`src/rtl/keypad_pkg.sv`:
```
// Shared types and constants for the 4x4 keypad scanner and its debouncer.
package keypad_pkg;

    localparam int unsigned NUM_ROWS = 4;
    localparam int unsigned NUM_COLS = 4;
    localparam int unsigned ROW_W    = $clog2(NUM_ROWS);
    localparam int unsigned COL_W    = $clog2(NUM_COLS);
    localparam int unsigned CODE_W   = ROW_W + COL_W;

    typedef enum logic [1:0] {
        RES_NONE,
        RES_KEY,
        RES_MULTI
    } sweep_result_t;

    typedef enum logic {
        ST_RELEASED,
        ST_PRESSED
    } deb_state_t;

    function automatic logic [CODE_W-1:0] key_index(input logic [ROW_W-1:0] row,
                                                    input logic [COL_W-1:0] col);
        return {row, col};
    endfunction

endpackage

```
`src/rtl/keypad_debounce.sv`:
```
// Per-sweep debounce FSM: match counter, pressed/released state and key outputs.
// AUTO_REPEAT_EN enables periodic repeat pulses while a key stays pressed.
module keypad_debounce
    import keypad_pkg::*;
#(
    parameter int unsigned DEBOUNCE_COUNT = 3,
    parameter int unsigned REPEAT_SWEEPS  = 20
) (
    input  logic              clk,
    input  logic              rst,
    input  logic              en,
    input  logic              sweep_valid_i,
    input  sweep_result_t     sweep_res_i,
    input  logic [CODE_W-1:0] sweep_code_i,
    output logic [CODE_W-1:0] key_code_o,
    output logic              key_valid_o,
    output logic              key_held_o
);

    localparam int unsigned MATCH_W = $clog2(DEBOUNCE_COUNT + 1);
    localparam logic [MATCH_W-1:0] MATCH_MAX = MATCH_W'(DEBOUNCE_COUNT);
    localparam int unsigned REP_W = (REPEAT_SWEEPS > 1) ? $clog2(REPEAT_SWEEPS) : 1;
    localparam logic [REP_W-1:0] REP_LAST = REP_W'(REPEAT_SWEEPS - 1);

`ifdef AUTO_REPEAT_EN
    localparam bit RepeatOn = 1'b1;
`else
    localparam bit RepeatOn = 1'b0;
`endif

    deb_state_t          state_q, state_d;
    sweep_result_t       last_res_q, last_res_d;
    logic [CODE_W-1:0]   last_code_q, last_code_d;
    logic [MATCH_W-1:0]  match_q, match_d;
    logic [CODE_W-1:0]   code_q, code_d;
    logic                valid_q, valid_d;
    logic                held_q, held_d;
    logic [REP_W-1:0]    rep_q, rep_d;

    sweep_result_t       eff_res;
    logic                same;
    logic [MATCH_W-1:0]  match_next;
    logic                stable;

    always_comb begin
        state_d     = state_q;
        last_res_d  = last_res_q;
        last_code_d = last_code_q;
        match_d     = match_q;
        code_d      = code_q;
        valid_d     = 1'b0;
        held_d      = held_q;
        rep_d       = rep_q;

        // A different key while pressed is treated as a release; rollover needs a release.
        eff_res = sweep_res_i;
        if (state_q == ST_PRESSED && sweep_res_i == RES_KEY && sweep_code_i != code_q) begin
            eff_res = RES_NONE;
        end

        same = (eff_res == last_res_q) && (eff_res != RES_KEY || sweep_code_i == last_code_q);
        if (!same) begin
            match_next = MATCH_W'(1);
        end else if (match_q == MATCH_MAX) begin
            match_next = match_q;
        end else begin
            match_next = match_q + 1'b1;
        end
        stable = (match_next == MATCH_MAX);

        if (sweep_valid_i) begin
            last_res_d  = eff_res;
            last_code_d = sweep_code_i;
            match_d     = match_next;
            unique case (state_q)
                ST_RELEASED: begin
                    if (eff_res == RES_KEY && stable) begin
                        code_d  = sweep_code_i;
                        valid_d = 1'b1;
                        held_d  = 1'b1;
                        rep_d   = '0;
                        state_d = ST_PRESSED;
                    end
                end
                ST_PRESSED: begin
                    if (eff_res == RES_NONE && stable) begin
                        held_d  = 1'b0;
                        state_d = ST_RELEASED;
                    end
                    if (eff_res == RES_KEY) begin
                        if (rep_q == REP_LAST) begin
                            rep_d   = '0;
                            valid_d = RepeatOn;
                        end else begin
                            rep_d = rep_q + 1'b1;
                        end
                    end else begin
                        rep_d = '0;
                    end
                end
            endcase
        end
    end

    always_ff @(posedge clk) begin
        if (rst) begin
            state_q     <= ST_RELEASED;
            last_res_q  <= RES_NONE;
            last_code_q <= '0;
            match_q     <= '0;
            code_q      <= '0;
            valid_q     <= 1'b0;
            held_q      <= 1'b0;
            rep_q       <= '0;
        end else if (!en) begin
            // key_code is kept across a disable; everything else restarts.
            state_q     <= ST_RELEASED;
            last_res_q  <= RES_NONE;
            last_code_q <= '0;
            match_q     <= '0;
            valid_q     <= 1'b0;
            held_q      <= 1'b0;
            rep_q       <= '0;
        end else begin
            state_q     <= state_d;
            last_res_q  <= last_res_d;
            last_code_q <= last_code_d;
            match_q     <= match_d;
            code_q      <= code_d;
            valid_q     <= valid_d;
            held_q      <= held_d;
            rep_q       <= rep_d;
        end
    end

    assign key_code_o  = code_q;
    assign key_valid_o = valid_q;
    assign key_held_o  = held_q;

endmodule

```
`src/rtl/keypad_scanner.sv`:
```
// 4x4 matrix keypad scanner: row strobing, settled column sampling, sweep classification.
// Build option AUTO_REPEAT_EN (see keypad_debounce) adds repeat events while held.
module keypad_scanner
    import keypad_pkg::*;
#(
    parameter int unsigned SCAN_TICKS     = 30000,
    parameter int unsigned DEBOUNCE_COUNT = 3,
    parameter int unsigned REPEAT_SWEEPS  = 20
) (
    input  logic                clk,
    input  logic                rst,
    input  logic                en,
    input  logic [NUM_COLS-1:0] col_i,
    output logic [NUM_ROWS-1:0] row_o,
    output logic [CODE_W-1:0]   key_code,
    output logic                key_valid,
    output logic                key_held
);

    localparam int unsigned TICK_W = (SCAN_TICKS > 1) ? $clog2(SCAN_TICKS) : 1;
    localparam logic [TICK_W-1:0] TICK_LAST = TICK_W'(SCAN_TICKS - 1);
    localparam logic [ROW_W-1:0]  ROW_LAST  = ROW_W'(NUM_ROWS - 1);
    localparam logic [NUM_ROWS-1:0] ROW_ONE = NUM_ROWS'(1);

    logic [TICK_W-1:0] tick_q, tick_d;
    logic [ROW_W-1:0]  row_q, row_d;
    // Saturating press count for the current sweep: 0, 1, or 2 meaning "two or more".
    logic [1:0]        acc_cnt_q, acc_cnt_d;
    logic [CODE_W-1:0] acc_code_q, acc_code_d;

    logic              active;
    logic              sample;
    logic              sweep_end;
    logic [1:0]        row_hits;
    logic [COL_W-1:0]  hit_col;
    logic [2:0]        acc_sum;
    logic [1:0]        cnt_new;
    logic [CODE_W-1:0] code_new;
    sweep_result_t     sweep_res;

    assign active    = en && !rst;
    assign sample    = active && (tick_q == TICK_LAST);
    assign sweep_end = sample && (row_q == ROW_LAST);
    assign row_o     = active ? ~(ROW_ONE << row_q) : '1;

    always_comb begin
        row_hits = 2'd0;
        hit_col  = '0;
        for (int c = 0; c < int'(NUM_COLS); c++) begin
            if (!col_i[c]) begin
                hit_col = COL_W'(c);
                if (row_hits != 2'd2) begin
                    row_hits = row_hits + 2'd1;
                end
            end
        end
    end

    always_comb begin
        acc_sum  = {1'b0, acc_cnt_q} + {1'b0, row_hits};
        cnt_new  = (acc_sum >= 3'd2) ? 2'd2 : acc_sum[1:0];
        code_new = (row_hits != 2'd0) ? key_index(row_q, hit_col) : acc_code_q;

        if (cnt_new == 2'd0) begin
            sweep_res = RES_NONE;
        end else if (cnt_new == 2'd1) begin
            sweep_res = RES_KEY;
        end else begin
            sweep_res = RES_MULTI;
        end

        acc_cnt_d  = acc_cnt_q;
        acc_code_d = acc_code_q;
        if (sweep_end) begin
            acc_cnt_d  = 2'd0;
            acc_code_d = '0;
        end else if (sample) begin
            acc_cnt_d  = cnt_new;
            acc_code_d = code_new;
        end

        tick_d = tick_q + 1'b1;
        row_d  = row_q;
        if (tick_q == TICK_LAST) begin
            tick_d = '0;
            row_d  = (row_q == ROW_LAST) ? '0 : row_q + 1'b1;
        end
    end

    always_ff @(posedge clk) begin
        if (rst || !en) begin
            tick_q     <= '0;
            row_q      <= '0;
            acc_cnt_q  <= 2'd0;
            acc_code_q <= '0;
        end else begin
            tick_q     <= tick_d;
            row_q      <= row_d;
            acc_cnt_q  <= acc_cnt_d;
            acc_code_q <= acc_code_d;
        end
    end

    keypad_debounce #(
        .DEBOUNCE_COUNT (DEBOUNCE_COUNT),
        .REPEAT_SWEEPS  (REPEAT_SWEEPS)
    ) u_debounce (
        .clk           (clk),
        .rst           (rst),
        .en            (en),
        .sweep_valid_i (sweep_end),
        .sweep_res_i   (sweep_res),
        .sweep_code_i  (code_new),
        .key_code_o    (key_code),
        .key_valid_o   (key_valid),
        .key_held_o    (key_held)
    );

endmodule

```
`config.mk`:
```
export PLATFORM = asap7
export DESIGN_NAME = keypad_scanner
export DESIGN_NICKNAME = d
export VERILOG_FILES = /design/src/rtl/keypad_pkg.sv /design/src/rtl/keypad_debounce.sv /design/src/rtl/keypad_scanner.sv
export SDC_FILE = /design/constraint.sdc
export NUM_CORES = 1
export LEC_CHECK = 0
export ABC_CLOCK_PERIOD_IN_PS = 1145
export BUFFER_PORTS_ARGS = -buffer_cell BUFx2_ASAP7_75t_R
export CAP_MARGIN = 20
export CORE_MARGIN = 1
export CORE_UTILIZATION = 40
export CORNER = WC
export DETAILED_ROUTE_END_ITERATION = 8
export HOLD_SLACK_MARGIN = 10.0
export PLACE_DENSITY = 0.6
export SYNTH_ARGS = -nofsm -noshare
export SYNTH_HDL_FRONTEND = slang
export SYNTH_SLANG_ARGS = --single-unit
```
`constraint.sdc`:
```
# times in ps, capacitances in fF
create_clock -name clk -period 1145 [get_ports clk]
set_input_delay 114.5 -clock clk [delete_from_list [all_inputs] [get_ports clk]]
set_output_delay 114.5 -clock clk [all_outputs]
set_load 1 [all_outputs]
```
==> run summary, run 1 <==
The final-report hold violation count came to 0. The count of final max-slew check failures came out at 0. In the synthesized netlist the dominant register cell turns out to be DFFHQNx1_ASAP7_75t_R. Summed over all layers, the routed wires come to 587 microns. The detail-routed via count per cell came out at 6.55. The tool flagged a number of max-cap violations equal to 0. Of the total power, registers draw 0.503. The worst setup path is launched from a flip-flop. The final worst slack is 492 ps. Summing internal, switching and leakage power gives 61.6 uW. The clock buffer count from CTS is 5.

STA classifies the critical path endpoint as a flip-flop. The die is 11.1 microns wide. The share of total power in the clock network came out at 0.412. After detailed routing, the number of remaining DRC violations is 0.

The required time of the critical path came out at 1224 ps. For this run, the register share of the synthesized area comes to 0.331. The starting utilization of the core area came out at 0.414. The clock transition time at the flip-flop clock pins of the worst setup and hold paths came out at 60 ps.

The mean instance size in the synthesized netlist is 0.122 sq um. The die height came out at 11.1 microns. The latest clock arrival within the worst-skew pair came out at 82 ps. The net count of the finished layout is 285. The startpoint identified for the worst hold timing path is rst. The relative max-transition margin came out at 0.549. Buffers placed on the I/O ports in this run total 16. The global routing usage summed across all routing layers is 0.0611. The post-synth net total came out at 281. The largest fanout on the critical path is 12. The worst hold path terminates at u_debounce.key_code_o[2].

The overflow left after global routing is 0. The portion of the clock cycle consumed by the worst path in the final layout came out at 0.571. The slew at the pin closest to its max-slew limit came out at 144 ps. After synthesis the netlist holds a flip-flop and latch count of 38. The post-placement setup slack came out at 501 ps. The synthesis warning total is 1.

The cell sitting at the root of the clock tree is a BUFx2_ASAP7_75t_R. The worst-case IR drop observed on VDD is 795 uV. The cell-internal power came out at 47.4 uW. The cell area after placement is 34.9 sq um. The floorplan step defined a die boundary enclosing 124 sq um. The area added between synthesis and finish came out at 7.76%.

The mapped netlist covers 33.5 sq um. The count of inserted antenna diode cells came out at 0. The via count came out at 2260. The wire length of the first global-routing pass came out at 967 microns. The site row count came out at 33. For the final database, setup skew stands at 9.54 ps. The leakage power figure is 456 nW.

Setup repair after global routing left no endpoint under its margin. For this block, wires on M2 add up to 266 microns. The flow ran to the end, and the final reports show no timing, DRC or antenna violations.

The net switching share of the total power came out at 0.223. The arrival time at the worst endpoint is 732 ps. The switching power total is 13.7 uW.

The number of cells traversed by the worst register-to-register path came out at 7. The top achievable clock speed is 1530 MHz. The final-report setup violation count is 0.

The startpoint identified for the worst register-to-register timing path is tick_q[0]. The number of setup buffers added after CTS came out at 0. Gates resized during post-CTS repair numbered 0. The largest net degree at the start of global routing is 22. Summed over all nets, the half-perimeter wirelength after detailed placement is 434 microns.

The unique cell type count in the Yosys netlist came out at 31. The summed area of non-filler cells in the final layout came out at 36.1 sq um. The wire length on M4 is 42 microns. Of all flip-flops after synthesis, the portion carrying an async set or reset was 0. The setup slack of the most critical reg-to-reg path came out at 492 ps. TritonCTS built the clock tree. The number of DRC violations after detailed-routing iteration 0 is 64. The worst register-to-register path ends at u_debounce.key_code_o[3].

The last weighted congestion value of the routability-driven placer is 0.536. In the final timing run, aggregate negative setup slack is 0 ps. The final critical-path required period came out at 653 ps. Counting every sink on the clock net gives 38. Counting along the longest clock path gives a buffer depth of 2. The H-tree generated during clock tree synthesis spans 2 levels.

Wire segments on M3 add up to 266 microns in the final route. In this run the worst hold path is classified as primary input to flip-flop. The number of cells on the worst hold path is 3.

The worst setup path is of the flip-flop to flip-flop kind. The number of primary I/O pins is 17. In the synthesized netlist, the number of instances is 274.

The via count of the first global-routing pass was 2082. The proportion of power drawn by combinational gates came out at 0.085. After detailed routing, the average wire length per cell comes to 1.70 microns. The number of iterations in the first detailed-routing pass came out at 4.

The total of hold buffers inserted after clock tree synthesis came out at 0. The power density of the placed cells is 1710 nW/um^2. The area of the placeable core is 80.8 sq um. The layout cell share with drive strength beyond 1 came out at 0.319. The post-detailed-route count of antenna-violating nets is 0.
logic make-up (layout without fill, tap and decap cells):
logic type	after synthesis	in the layout	share of synthesized area
XOR/XNOR	16	16	0.0767
buffers and inverters	46	51	0.0841
AO/OA/AOI/OAI	49	49	0.166
AND/OR/NAND/NOR	124	124	0.339
adder cells (fa/ha/maj)	1	1	0.00392
flip-flops	38	38	0.331
sequential cells by signal, summed over array words and instances (netlist names):
register and flops:
tick_q 15, acc_code_q 4, u_debounce.key_code_o 4, u_debounce.last_code_q 4, acc_cnt_q 2, row_q 2
u_debounce.last_res_q 2, u_debounce.match_q 2, u_debounce.key_held_o 1, u_debounce.key_valid_o 1, u_debounce.state_q 1
stage by stage:
| stage | hold slack, ps | util | cells |
|---|---|---|---|
| 2_1_floorplan | 94.7 | - | 274 |
| 3_5_place_dp | 98.7 | 0.432 | 337 |
| 4_1_cts | 60.3 | 0.446 | 345 |
| 3_3_place_gp | 98.7 | 0.432 | 337 |
| 6_report | 60.9 | 0.446 | 345 |
| 5_1_grt | 57.2 | 0.446 | 345 |
worst max-delay path, cell delays in order, from the launching register on:
cell and delay, ps:
DFFHQNx1_ASAP7_75t_R 115, OR4x1_ASAP7_75t_R 96, OR4x1_ASAP7_75t_R 118, OR3x1_ASAP7_75t_R 63, OR4x1_ASAP7_75t_R 60, OR5x1_ASAP7_75t_R 109, AND2x2_ASAP7_75t_R 49, OA21x2_ASAP7_75t_R 37
how the worst max path moves through the flow:
stage	from	end	slack, ps	cells past startpoint
2_1_floorplan	col_i[3]	u_debounce.key_code_o[1]	542	11
3_3_place_gp	tick_q[0]	u_debounce.key_code_o[1]	517	7
3_5_place_dp	tick_q[0]	u_debounce.key_code_o[0]	501	7
4_1_cts	tick_q[0]	u_debounce.key_code_o[0]	491	7
5_1_grt	tick_q[0]	u_debounce.key_code_o[0]	475	7
6_report	tick_q[0]	u_debounce.key_code_o[3]	492	7
cells in the mapped netlist (8+ instances only):
cell | n | share of area
AND2x2_ASAP7_75t_R | 10 | 0.026
AND3x1_ASAP7_75t_R | 26 | 0.068
AO21x1_ASAP7_75t_R | 13 | 0.034
BUFx2_ASAP7_75t_R | 11 | 0.024
DFFHQNx1_ASAP7_75t_R | 38 | 0.33
INVx1_ASAP7_75t_R | 26 | 0.034
NAND2x1_ASAP7_75t_R | 28 | 0.073
NOR2x1_ASAP7_75t_R | 14 | 0.037
OA21x2_ASAP7_75t_R | 17 | 0.052
OR2x2_ASAP7_75t_R | 8 | 0.021
OR3x1_ASAP7_75t_R | 18 | 0.047
XNOR2x2_ASAP7_75t_R | 13 | 0.062
layer usage:
metal	part of all wire	GRT usage
M7	0	0
M6	0	0
M5	0.020	0.0146
M4	0.072	0.0199
M3	0.45	0.113
M2	0.45	0.150
cell type report:
class / instances / area [sq um]
Clock buffer: 8 / 1.12
Multi-Input combinational cell: 190 / 19.6
Inverter: 27 / 1.20
Timing Repair Buffer: 16 / 1.17
Fill cell: 453 / 44.8
Tap cell: 66 / 1.92
Sequential cell: 38 / 11.1
power groups by stage:
stage / clock [mW] / sequential, mW / combinational, mW
after floorplan: 0 / 0.0323 / 0.00474
after global placement: 0 / 0.0323 / 0.00521
after detailed placement: 0 / 0.0323 / 0.00521
after CTS: 0.0256 / 0.0310 / 0.00523
after global routing: 0.0266 / 0.0310 / 0.00547
final: 0.0254 / 0.0310 / 0.00522
cells in the final DEF, fill, tap and decap left out, drive strengths merged:
cell type / synthesis / layout
AND2: 11 / 11
AND3: 26 / 26
AND4: 6 / 6
AND5: 2 / 2
AO21: 13 / 13
AO31: 2 / 2
AOI21: 2 / 2
BUF: 19 / 24
DFFHQN: 38 / 38
INV: 27 / 27
MAJ: 1 / 1
NAND2: 28 / 28
NAND3: 1 / 1
NOR2: 14 / 14
OA21: 17 / 17
OA211: 6 / 6
OA221: 1 / 1
OA31: 1 / 1
OAI21: 7 / 7
OR2: 8 / 8
OR3: 18 / 18
OR4: 7 / 7
OR5: 3 / 3
XNOR2: 13 / 13
XOR2: 3 / 3
Power figures use the tool's default switching activity.
==> run 2, diff against run 1 <==
Settings changed: ABC_CLOCK_PERIOD_IN_PS 1145 to 670.
Clock period 1145 ps to 670 ps, I/O delays scaled along.
==> run summary, run 2 (synthesis gave the netlist of run 1 again) <==
The worst hold endpoint is u_debounce.key_code_o[2] (unchanged). Top library cells by usage in the layout, fill and taps aside: DFFHQNx1_ASAP7_75t_R (38), NAND2x1_ASAP7_75t_R (28), INVx1_ASAP7_75t_R (26), AND3x1_ASAP7_75t_R (26), BUFx2_ASAP7_75t_R (25) (was DFFHQNx1_ASAP7_75t_R (38), NAND2x1_ASAP7_75t_R (28), INVx1_ASAP7_75t_R (26), AND3x1_ASAP7_75t_R (26), BUFx2_ASAP7_75t_R (21)). The overflow left after global routing was 0 (unchanged).

The root buffer cell is BUFx2_ASAP7_75t_R (unchanged). The final critical-path required period was 626 ps (was 653 ps). The power density of the placed cells was 2490 nW/um^2 (was 1710 nW/um^2). The total of hold buffers inserted after clock tree synthesis came to 0 (unchanged). The total die area came out at 124 sq um (unchanged). The post-detailed-route count of antenna-violating nets was 0 (unchanged). The summed area of non-filler cells in the final layout is 35.9 sq um (was 36.1 sq um). The clock buffer count from CTS is 5 (unchanged).

The worst hold path class is primary input to flip-flop (unchanged). The detail-routed via count per cell was 6.62 (was 6.55). The count of final max-slew check failures is 0 (unchanged).

The wire length of the first global-routing pass was 955 microns (was 967 microns). The startpoint of the lowest-slack hold path was rst (unchanged). The layout cell share with drive strength beyond 1 came out at 0.329 (was 0.319). The critical register-to-register path startpoint is tick_q[0] (unchanged). Worst-path cell chain: OR4x1 > OR3x1 > OR2x2 > OR3x1 > OR3x1 > OR4x1 > XOR2x2 > AND2x4 (was OR4x1 > OR4x1 > OR3x1 > OR4x1 > OR5x1 > AND2x2 > OA21x2). The clock transition time at the flip-flop clock pins of the worst setup and hold paths came out at 58 ps (was 60 ps).

The number of cells traversed by the worst register-to-register path came out at 8 (was 7). The detailed-routing wirelength on M2 is 266 microns (unchanged). The area added between synthesis and finish is 7.15% (was 7.76%). The area of the multi-input gates came out at 19.6 sq um (unchanged). The largest fanout on the critical path is 7 (was 12). The leakage power figure came out at 450 nW (was 456 nW). The number of input and output port buffers inserted came out at 16 (unchanged). The family with the most delay on the worst path is simple AND/OR/NAND/NOR gates (unchanged). The die span in x came out at 11.1 microns (unchanged). The startpoint-to-endpoint class of the critical path is flip-flop to flip-flop (unchanged). The wire length on M4 is 39 microns (was 42 microns). The capture instance of the worst register-to-register path is tick_q[14] (was u_debounce.key_code_o[3]). The via count came out at 2312 (was 2260). The total length of routed wires came out at 581 microns (was 587 microns). The final-report hold violation count is 0 (unchanged). The number of cells on the worst hold path came out at 3 (unchanged). The utilization after layout is 0.444 (was 0.446).

The number of iterations in the first detailed-routing pass is 2 (was 4). The final-report setup violation count came out at 0 (unchanged). The site row count is 33 (unchanged). The global routing usage summed across all routing layers is 0.0592 (was 0.0611). RSZ-0062 raised after global routing: false (unchanged). The portion of the clock cycle consumed by the worst path in the final layout came out at 0.934 (was 0.571). The setup TNS came out at 0 ps (unchanged). The post-cts gate resize count came out at 0 (unchanged).

The number of flip-flops under the largest register name is 15 (unchanged). The setup slack of the most critical reg-to-reg path came out at 44 ps (was 492 ps). The arrival time at the worst endpoint came out at 687 ps (was 732 ps).

The post-route worst hold slack is 18.4 ps (was 60.9 ps). The peak per-stage delay on the critical path is 114 ps (was 118 ps). The HPWL after detailed placement came out at 429 microns (was 434 microns). The count of inserted antenna diode cells is 0 (unchanged). The sum of M3 wire segment lengths after detailed routing was 262 microns (was 266 microns). The number of nets in the layout came out at 289 (was 285). The die height is 11.1 microns (unchanged). The nature of the critical path startpoint is a flip-flop (unchanged). The sum of buffers and inverters on the critical path came out at 0 (unchanged). The type of destination of the critical path is a flip-flop (unchanged). The number of primary I/O pins came out at 17 (unchanged). The DRC violation count after routing is 0 (unchanged). The relative max-transition margin came out at 0.629 (was 0.549).

The routed wirelength normalized by instance count is 1.66 microns (was 1.70 microns). The number of setup buffers added after CTS is 0 (unchanged). The via count of the first global-routing pass is 2106 (was 2082). The latest clock arrival within the worst-skew pair came to 82 ps (about the same). The required time of the critical path is 731 ps (was 1224 ps). The largest net degree at the start of global routing is 22 (unchanged). The number of DRC violations after detailed-routing iteration 0 came out at 39 (was 64).

The number of max-cap violations is 0 (unchanged). The last weighted congestion value of the routability-driven placer is 0.496 (was 0.536). The CTS tree was built (unchanged).

The cell area after placement was 35.2 sq um (was 34.9 sq um). The top achievable clock speed is 1600 MHz (was 1530 MHz). The worst IR drop on VDD was 590 uV (was 795 uV). The final setup skew is 8.88 ps (was 9.54 ps). The largest register by flop count is tick_q (unchanged). The maximum number of buffers from clock root to sink was 2 (unchanged). The combined flip-flop and latch cell area was 11.1 sq um (unchanged). The slew at the pin closest to its max-slew limit is 119 ps (was 144 ps). The cell repeated most along the worst path was OR3x1_ASAP7_75t_R (was OR4x1_ASAP7_75t_R).

Result of the run: finished clean (unchanged). The most common library cell in the layout ignoring fill and taps was DFFHQNx1_ASAP7_75t_R (unchanged). The area of the placeable core is 80.8 sq um (unchanged).

The number of sinks handled by clock tree synthesis came out at 38 (unchanged). The uppermost layer routed is M5 (unchanged). The cell with the biggest individual delay on the critical path was DFFHQNx1_ASAP7_75t_R (was OR4x1_ASAP7_75t_R). The starting utilization of the core area came out at 0.414 (unchanged). The filler cell count is 446 (was 453).

The maximum level of the CTS H-tree is 2 (unchanged).
## run 2: worst max path at each step
stage	slack, ps	to	start	depth (start not counted)
final	44	tick_q[14]	tick_q[0]	8
after global routing	23	tick_q[14]	tick_q[0]	8
after CTS	47	tick_q[14]	tick_q[0]	8
after detailed placement	58	tick_q[14]	tick_q[0]	8
after global placement	64	tick_q[14]	tick_q[0]	8
after floorplan	76	tick_q[14]	tick_q[0]	9
## run 2: where the power goes
group | switching (mW) | internal, mW | total (mW)
Combinational | 0.00457 | 0.00378 | 0.00869
Sequential | 0.000192 | 0.0526 | 0.0529
Clock | 0.0186 | 0.00917 | 0.0278
## run 2: final cells by class
type | instances | share of cell area
Clock buffer | 6 | 0.0134
Clock inverter | 2 | 0.00407
Inverter | 27 | 0.0333
Tap cell | 66 | 0.0537
Multi-Input combinational cell | 190 | 0.546
Timing Repair Buffer | 20 | 0.0407
Sequential cell | 38 | 0.309
## run 2: layer usage
metal,vias to the layer above,GRT usage
M1,938,-
M2,1280,0.144
M3,80,0.110
M4,14,0.0170
M5,0,0.0173
M6,0,0
M7,-,0
## run 2: per-stage QoR
| step | power, mW | setup WS (ps) | cells |
|---|---|---|---|
| 6_report | 0.0894 | 44.3 | 349 |
| 5_1_grt | 0.0918 | 23.4 | 349 |
| 4_1_cts | 0.0897 | 47.3 | 349 |
| 3_5_place_dp | 0.0638 | 57.6 | 341 |
| 3_3_place_gp | 0.0638 | 64.1 | 341 |
| 2_1_floorplan | 0.0630 | 76.2 | 274 |
## run 2: tightest hold or removal path: cells and delay by family
| kind | cells | cell delay (ps) |
|---|---|---|
| buffers and inverters | 2 | 36 |
| AO/OA/AOI/OAI | 1 | 27 |
==> run 3, diff against run 2 <==
Settings changed: CORE_ASPECT_RATIO set to 0.7.
==> run summary, run 3 (synthesis gave the netlist of run 1 again) <==
The total die area came out at 125 sq um (was 124 sq um). The via count came out at 2226 (was 2312). The layout cell share with drive strength beyond 1 is 0.329 (unchanged). Result of the run: finished clean (unchanged). The required time of the critical path is 734 ps (was 731 ps). The final setup skew is 4.85 ps (was 8.88 ps). The final critical-path required period came out at 619 ps (was 626 ps).

The number of DRC violations after detailed-routing iteration 0 came out at 47 (was 39). The total of hold buffers inserted after clock tree synthesis came to 0 (unchanged). The detail-routed via count per cell is 6.57 (was 6.62).

The site row count is 28 (was 33). The root buffer cell is BUFx4_ASAP7_75t_R (was BUFx2_ASAP7_75t_R). The startpoint-to-endpoint class of the critical path is flip-flop to flip-flop (unchanged). The die height came out at 9.65 microns (was 11.1 microns). The post-detailed-route count of antenna-violating nets is 0 (unchanged).

The number of setup buffers added after CTS came out at 0 (unchanged). The top achievable clock speed is 1620 MHz (was 1600 MHz). The largest net degree at the start of global routing came out at 22 (unchanged). The worst IR drop on VDD came out at 1610 uV (was 590 uV). The startpoint of the lowest-slack hold path is rst (unchanged). The area of the placeable core came out at 82.1 sq um (was 80.8 sq um). The filler cell count was 438 (was 446). The post-cts gate resize count came out at 0 (unchanged). The starting utilization of the core area is 0.408 (was 0.414).

The die span in x came out at 12.9 microns (was 11.1 microns). The wire length of the first global-routing pass was 953 microns (was 955 microns). The final-report hold violation count is 0 (unchanged).

The maximum number of buffers from clock root to sink was 2 (unchanged). The count of inserted antenna diode cells was 0 (unchanged). The area added between synthesis and finish was 8.19% (was 7.15%). The number of flip-flops under the largest register name is 15 (unchanged). The cell area after placement is 34.9 sq um (was 35.2 sq um).

The summed area of non-filler cells in the final layout is 36.2 sq um (was 35.9 sq um). The switching power total came out at 22.8 uW (was 23.4 uW). The largest fanout on the critical path came out at 7 (unchanged). The number of sinks handled by clock tree synthesis came out at 38 (unchanged). The number of primary I/O pins was 17 (unchanged). The leakage power figure came out at 465 nW (was 450 nW). The relative max-transition margin is 0.627 (was 0.629). The post-placement setup slack came out at 51.8 ps (was 57.6 ps).

The count of final max-slew check failures is 0 (unchanged). The critical register-to-register path startpoint is tick_q[0] (unchanged). The arrival time at the worst endpoint is 683 ps (was 687 ps).

The cell-internal power is 85.7 uW (was 65.5 uW). The nature of the critical path startpoint is a flip-flop (unchanged). The DRC violation count after routing is 0 (unchanged). The fraction of power consumed by sequential logic is 0.486 (was 0.592).

The share of total power in the clock network came out at 0.435 (was 0.311). The type of destination of the critical path is a flip-flop (unchanged). The HPWL after detailed placement came out at 435 microns (was 429 microns).

The number of max-cap violations came out at 0 (unchanged). The setup TNS is 0 ps (unchanged). The beginning of the critical path is tick_q[0] (unchanged). The number of input and output port buffers inserted came out at 16 (unchanged).

The final-report setup violation count came out at 0 (unchanged). The wire length on M4 is 30 microns (was 39 microns). The slew at the pin closest to its max-slew limit is 119 ps (about the same). The final worst slack is 51.3 ps (was 44.3 ps).

The via count of the first global-routing pass came out at 2045 (was 2106). The maximum level of the CTS H-tree came out at 2 (unchanged). The sum of M3 wire segment lengths after detailed routing was 250 microns (was 262 microns). RSZ-0062 raised after global routing: false (unchanged). The power density of the placed cells came out at 3010 nW/um^2 (was 2490 nW/um^2).

The clock transition time at the flip-flop clock pins of the worst setup and hold paths came out at 35 ps (was 58 ps). The overflow left after global routing is 0 (unchanged). The largest register by flop count is tick_q (unchanged).

The number of iterations in the first detailed-routing pass came out at 3 (was 2). The most common library cell in the layout ignoring fill and taps was DFFHQNx1_ASAP7_75t_R (unchanged). The CTS tree was built (unchanged).

The detailed-routing wirelength on M2 is 288 microns (was 266 microns). The routed wirelength normalized by instance count came out at 1.72 microns (was 1.66 microns). The portion of the clock cycle consumed by the worst path in the final layout came out at 0.923 (was 0.934).

The last weighted congestion value of the routability-driven placer is 0.525 (was 0.496). The number of nets in the layout is 289 (unchanged). The latest clock arrival within the worst-skew pair is 81 ps (was 82 ps). The clock buffer count from CTS was 5 (unchanged).

The worst hold path class is primary input to flip-flop (unchanged). The global routing usage summed across all routing layers is 0.0612 (was 0.0592). The total length of routed wires came out at 583 microns (was 581 microns). Top library cells by usage in the layout, fill and taps aside: DFFHQNx1_ASAP7_75t_R (38), NAND2x1_ASAP7_75t_R (28), INVx1_ASAP7_75t_R (26), AND3x1_ASAP7_75t_R (26), BUFx2_ASAP7_75t_R (20) (was DFFHQNx1_ASAP7_75t_R (38), NAND2x1_ASAP7_75t_R (28), INVx1_ASAP7_75t_R (26), AND3x1_ASAP7_75t_R (26), BUFx2_ASAP7_75t_R (25)). The net switching share of the total power came out at 0.210 (was 0.262).

The proportion of power drawn by combinational gates came out at 0.079 (was 0.097).
[run 3: through the flow]
stage / hold slack, ps / util / power, mW / std cells
6_report: 22.6 / 0.441 / 0.109 / 339
5_1_grt: 20.2 / 0.441 / 0.112 / 339
4_1_cts: 21.8 / 0.441 / 0.110 / 339
3_5_place_dp: 99.5 / 0.426 / 0.0638 / 331
3_3_place_gp: 99.1 / 0.426 / 0.0638 / 331
2_1_floorplan: 83.7 / - / 0.0630 / 274
[run 3: power groups by stage]
stage	clock, mW	sequential, mW	combinational, mW
global route	0.0500	0.0529	0.00905
finish	0.0474	0.0530	0.00863
detailed placement	0	0.0552	0.00862
floorplan	0	0.0552	0.00784
global placement	0	0.0552	0.00861
CTS	0.0480	0.0530	0.00865
[run 3: cell type report]
type,instances,area (sq um),share of cell area
clock buffers,8,1.27,0.0350
inverters,27,1.20,0.0330
multi-input cells,190,19.6,0.540
flip-flops and latches,38,11.1,0.306
well taps,56,1.63,0.0451
repair buffers,20,1.46,0.0403
[run 3: worst paths after layout]
| kind | cells past startpoint | endpoint | slack, ps |
|---|---|---|---|
| min reg2reg | 2 | tick_q[3] | 100 |
| max | 8 | tick_q[14] | 51 |
| min | 3 | u_debounce.key_code_o[2] | 23 |
| max reg2reg | 8 | tick_q[14] | 51 |
[run 3: worst max-delay path, cell delays in order (launching register included)]
cell	delay (ps)
DFFHQNx1_ASAP7_75t_R	109
OR4x1_ASAP7_75t_R	96
OR3x1_ASAP7_75t_R	64
OR2x2_ASAP7_75t_R	48
OR3x1_ASAP7_75t_R	62
OR3x1_ASAP7_75t_R	69
OR4x1_ASAP7_75t_R	71
XOR2x2_ASAP7_75t_R	55
AND2x4_ASAP7_75t_R	26
[run 3: layer usage]
metal | vias to the layer above | share of wire | GRT usage
M1 | 938 | - | -
M2 | 1210 | 0.49 | 0.157
M3 | 62 | 0.43 | 0.105
M4 | 16 | 0.051 | 0.0206
M5 | 0 | 0.024 | 0.0167
M6 | 0 | 0 | 0
M7 | - | 0 | 0
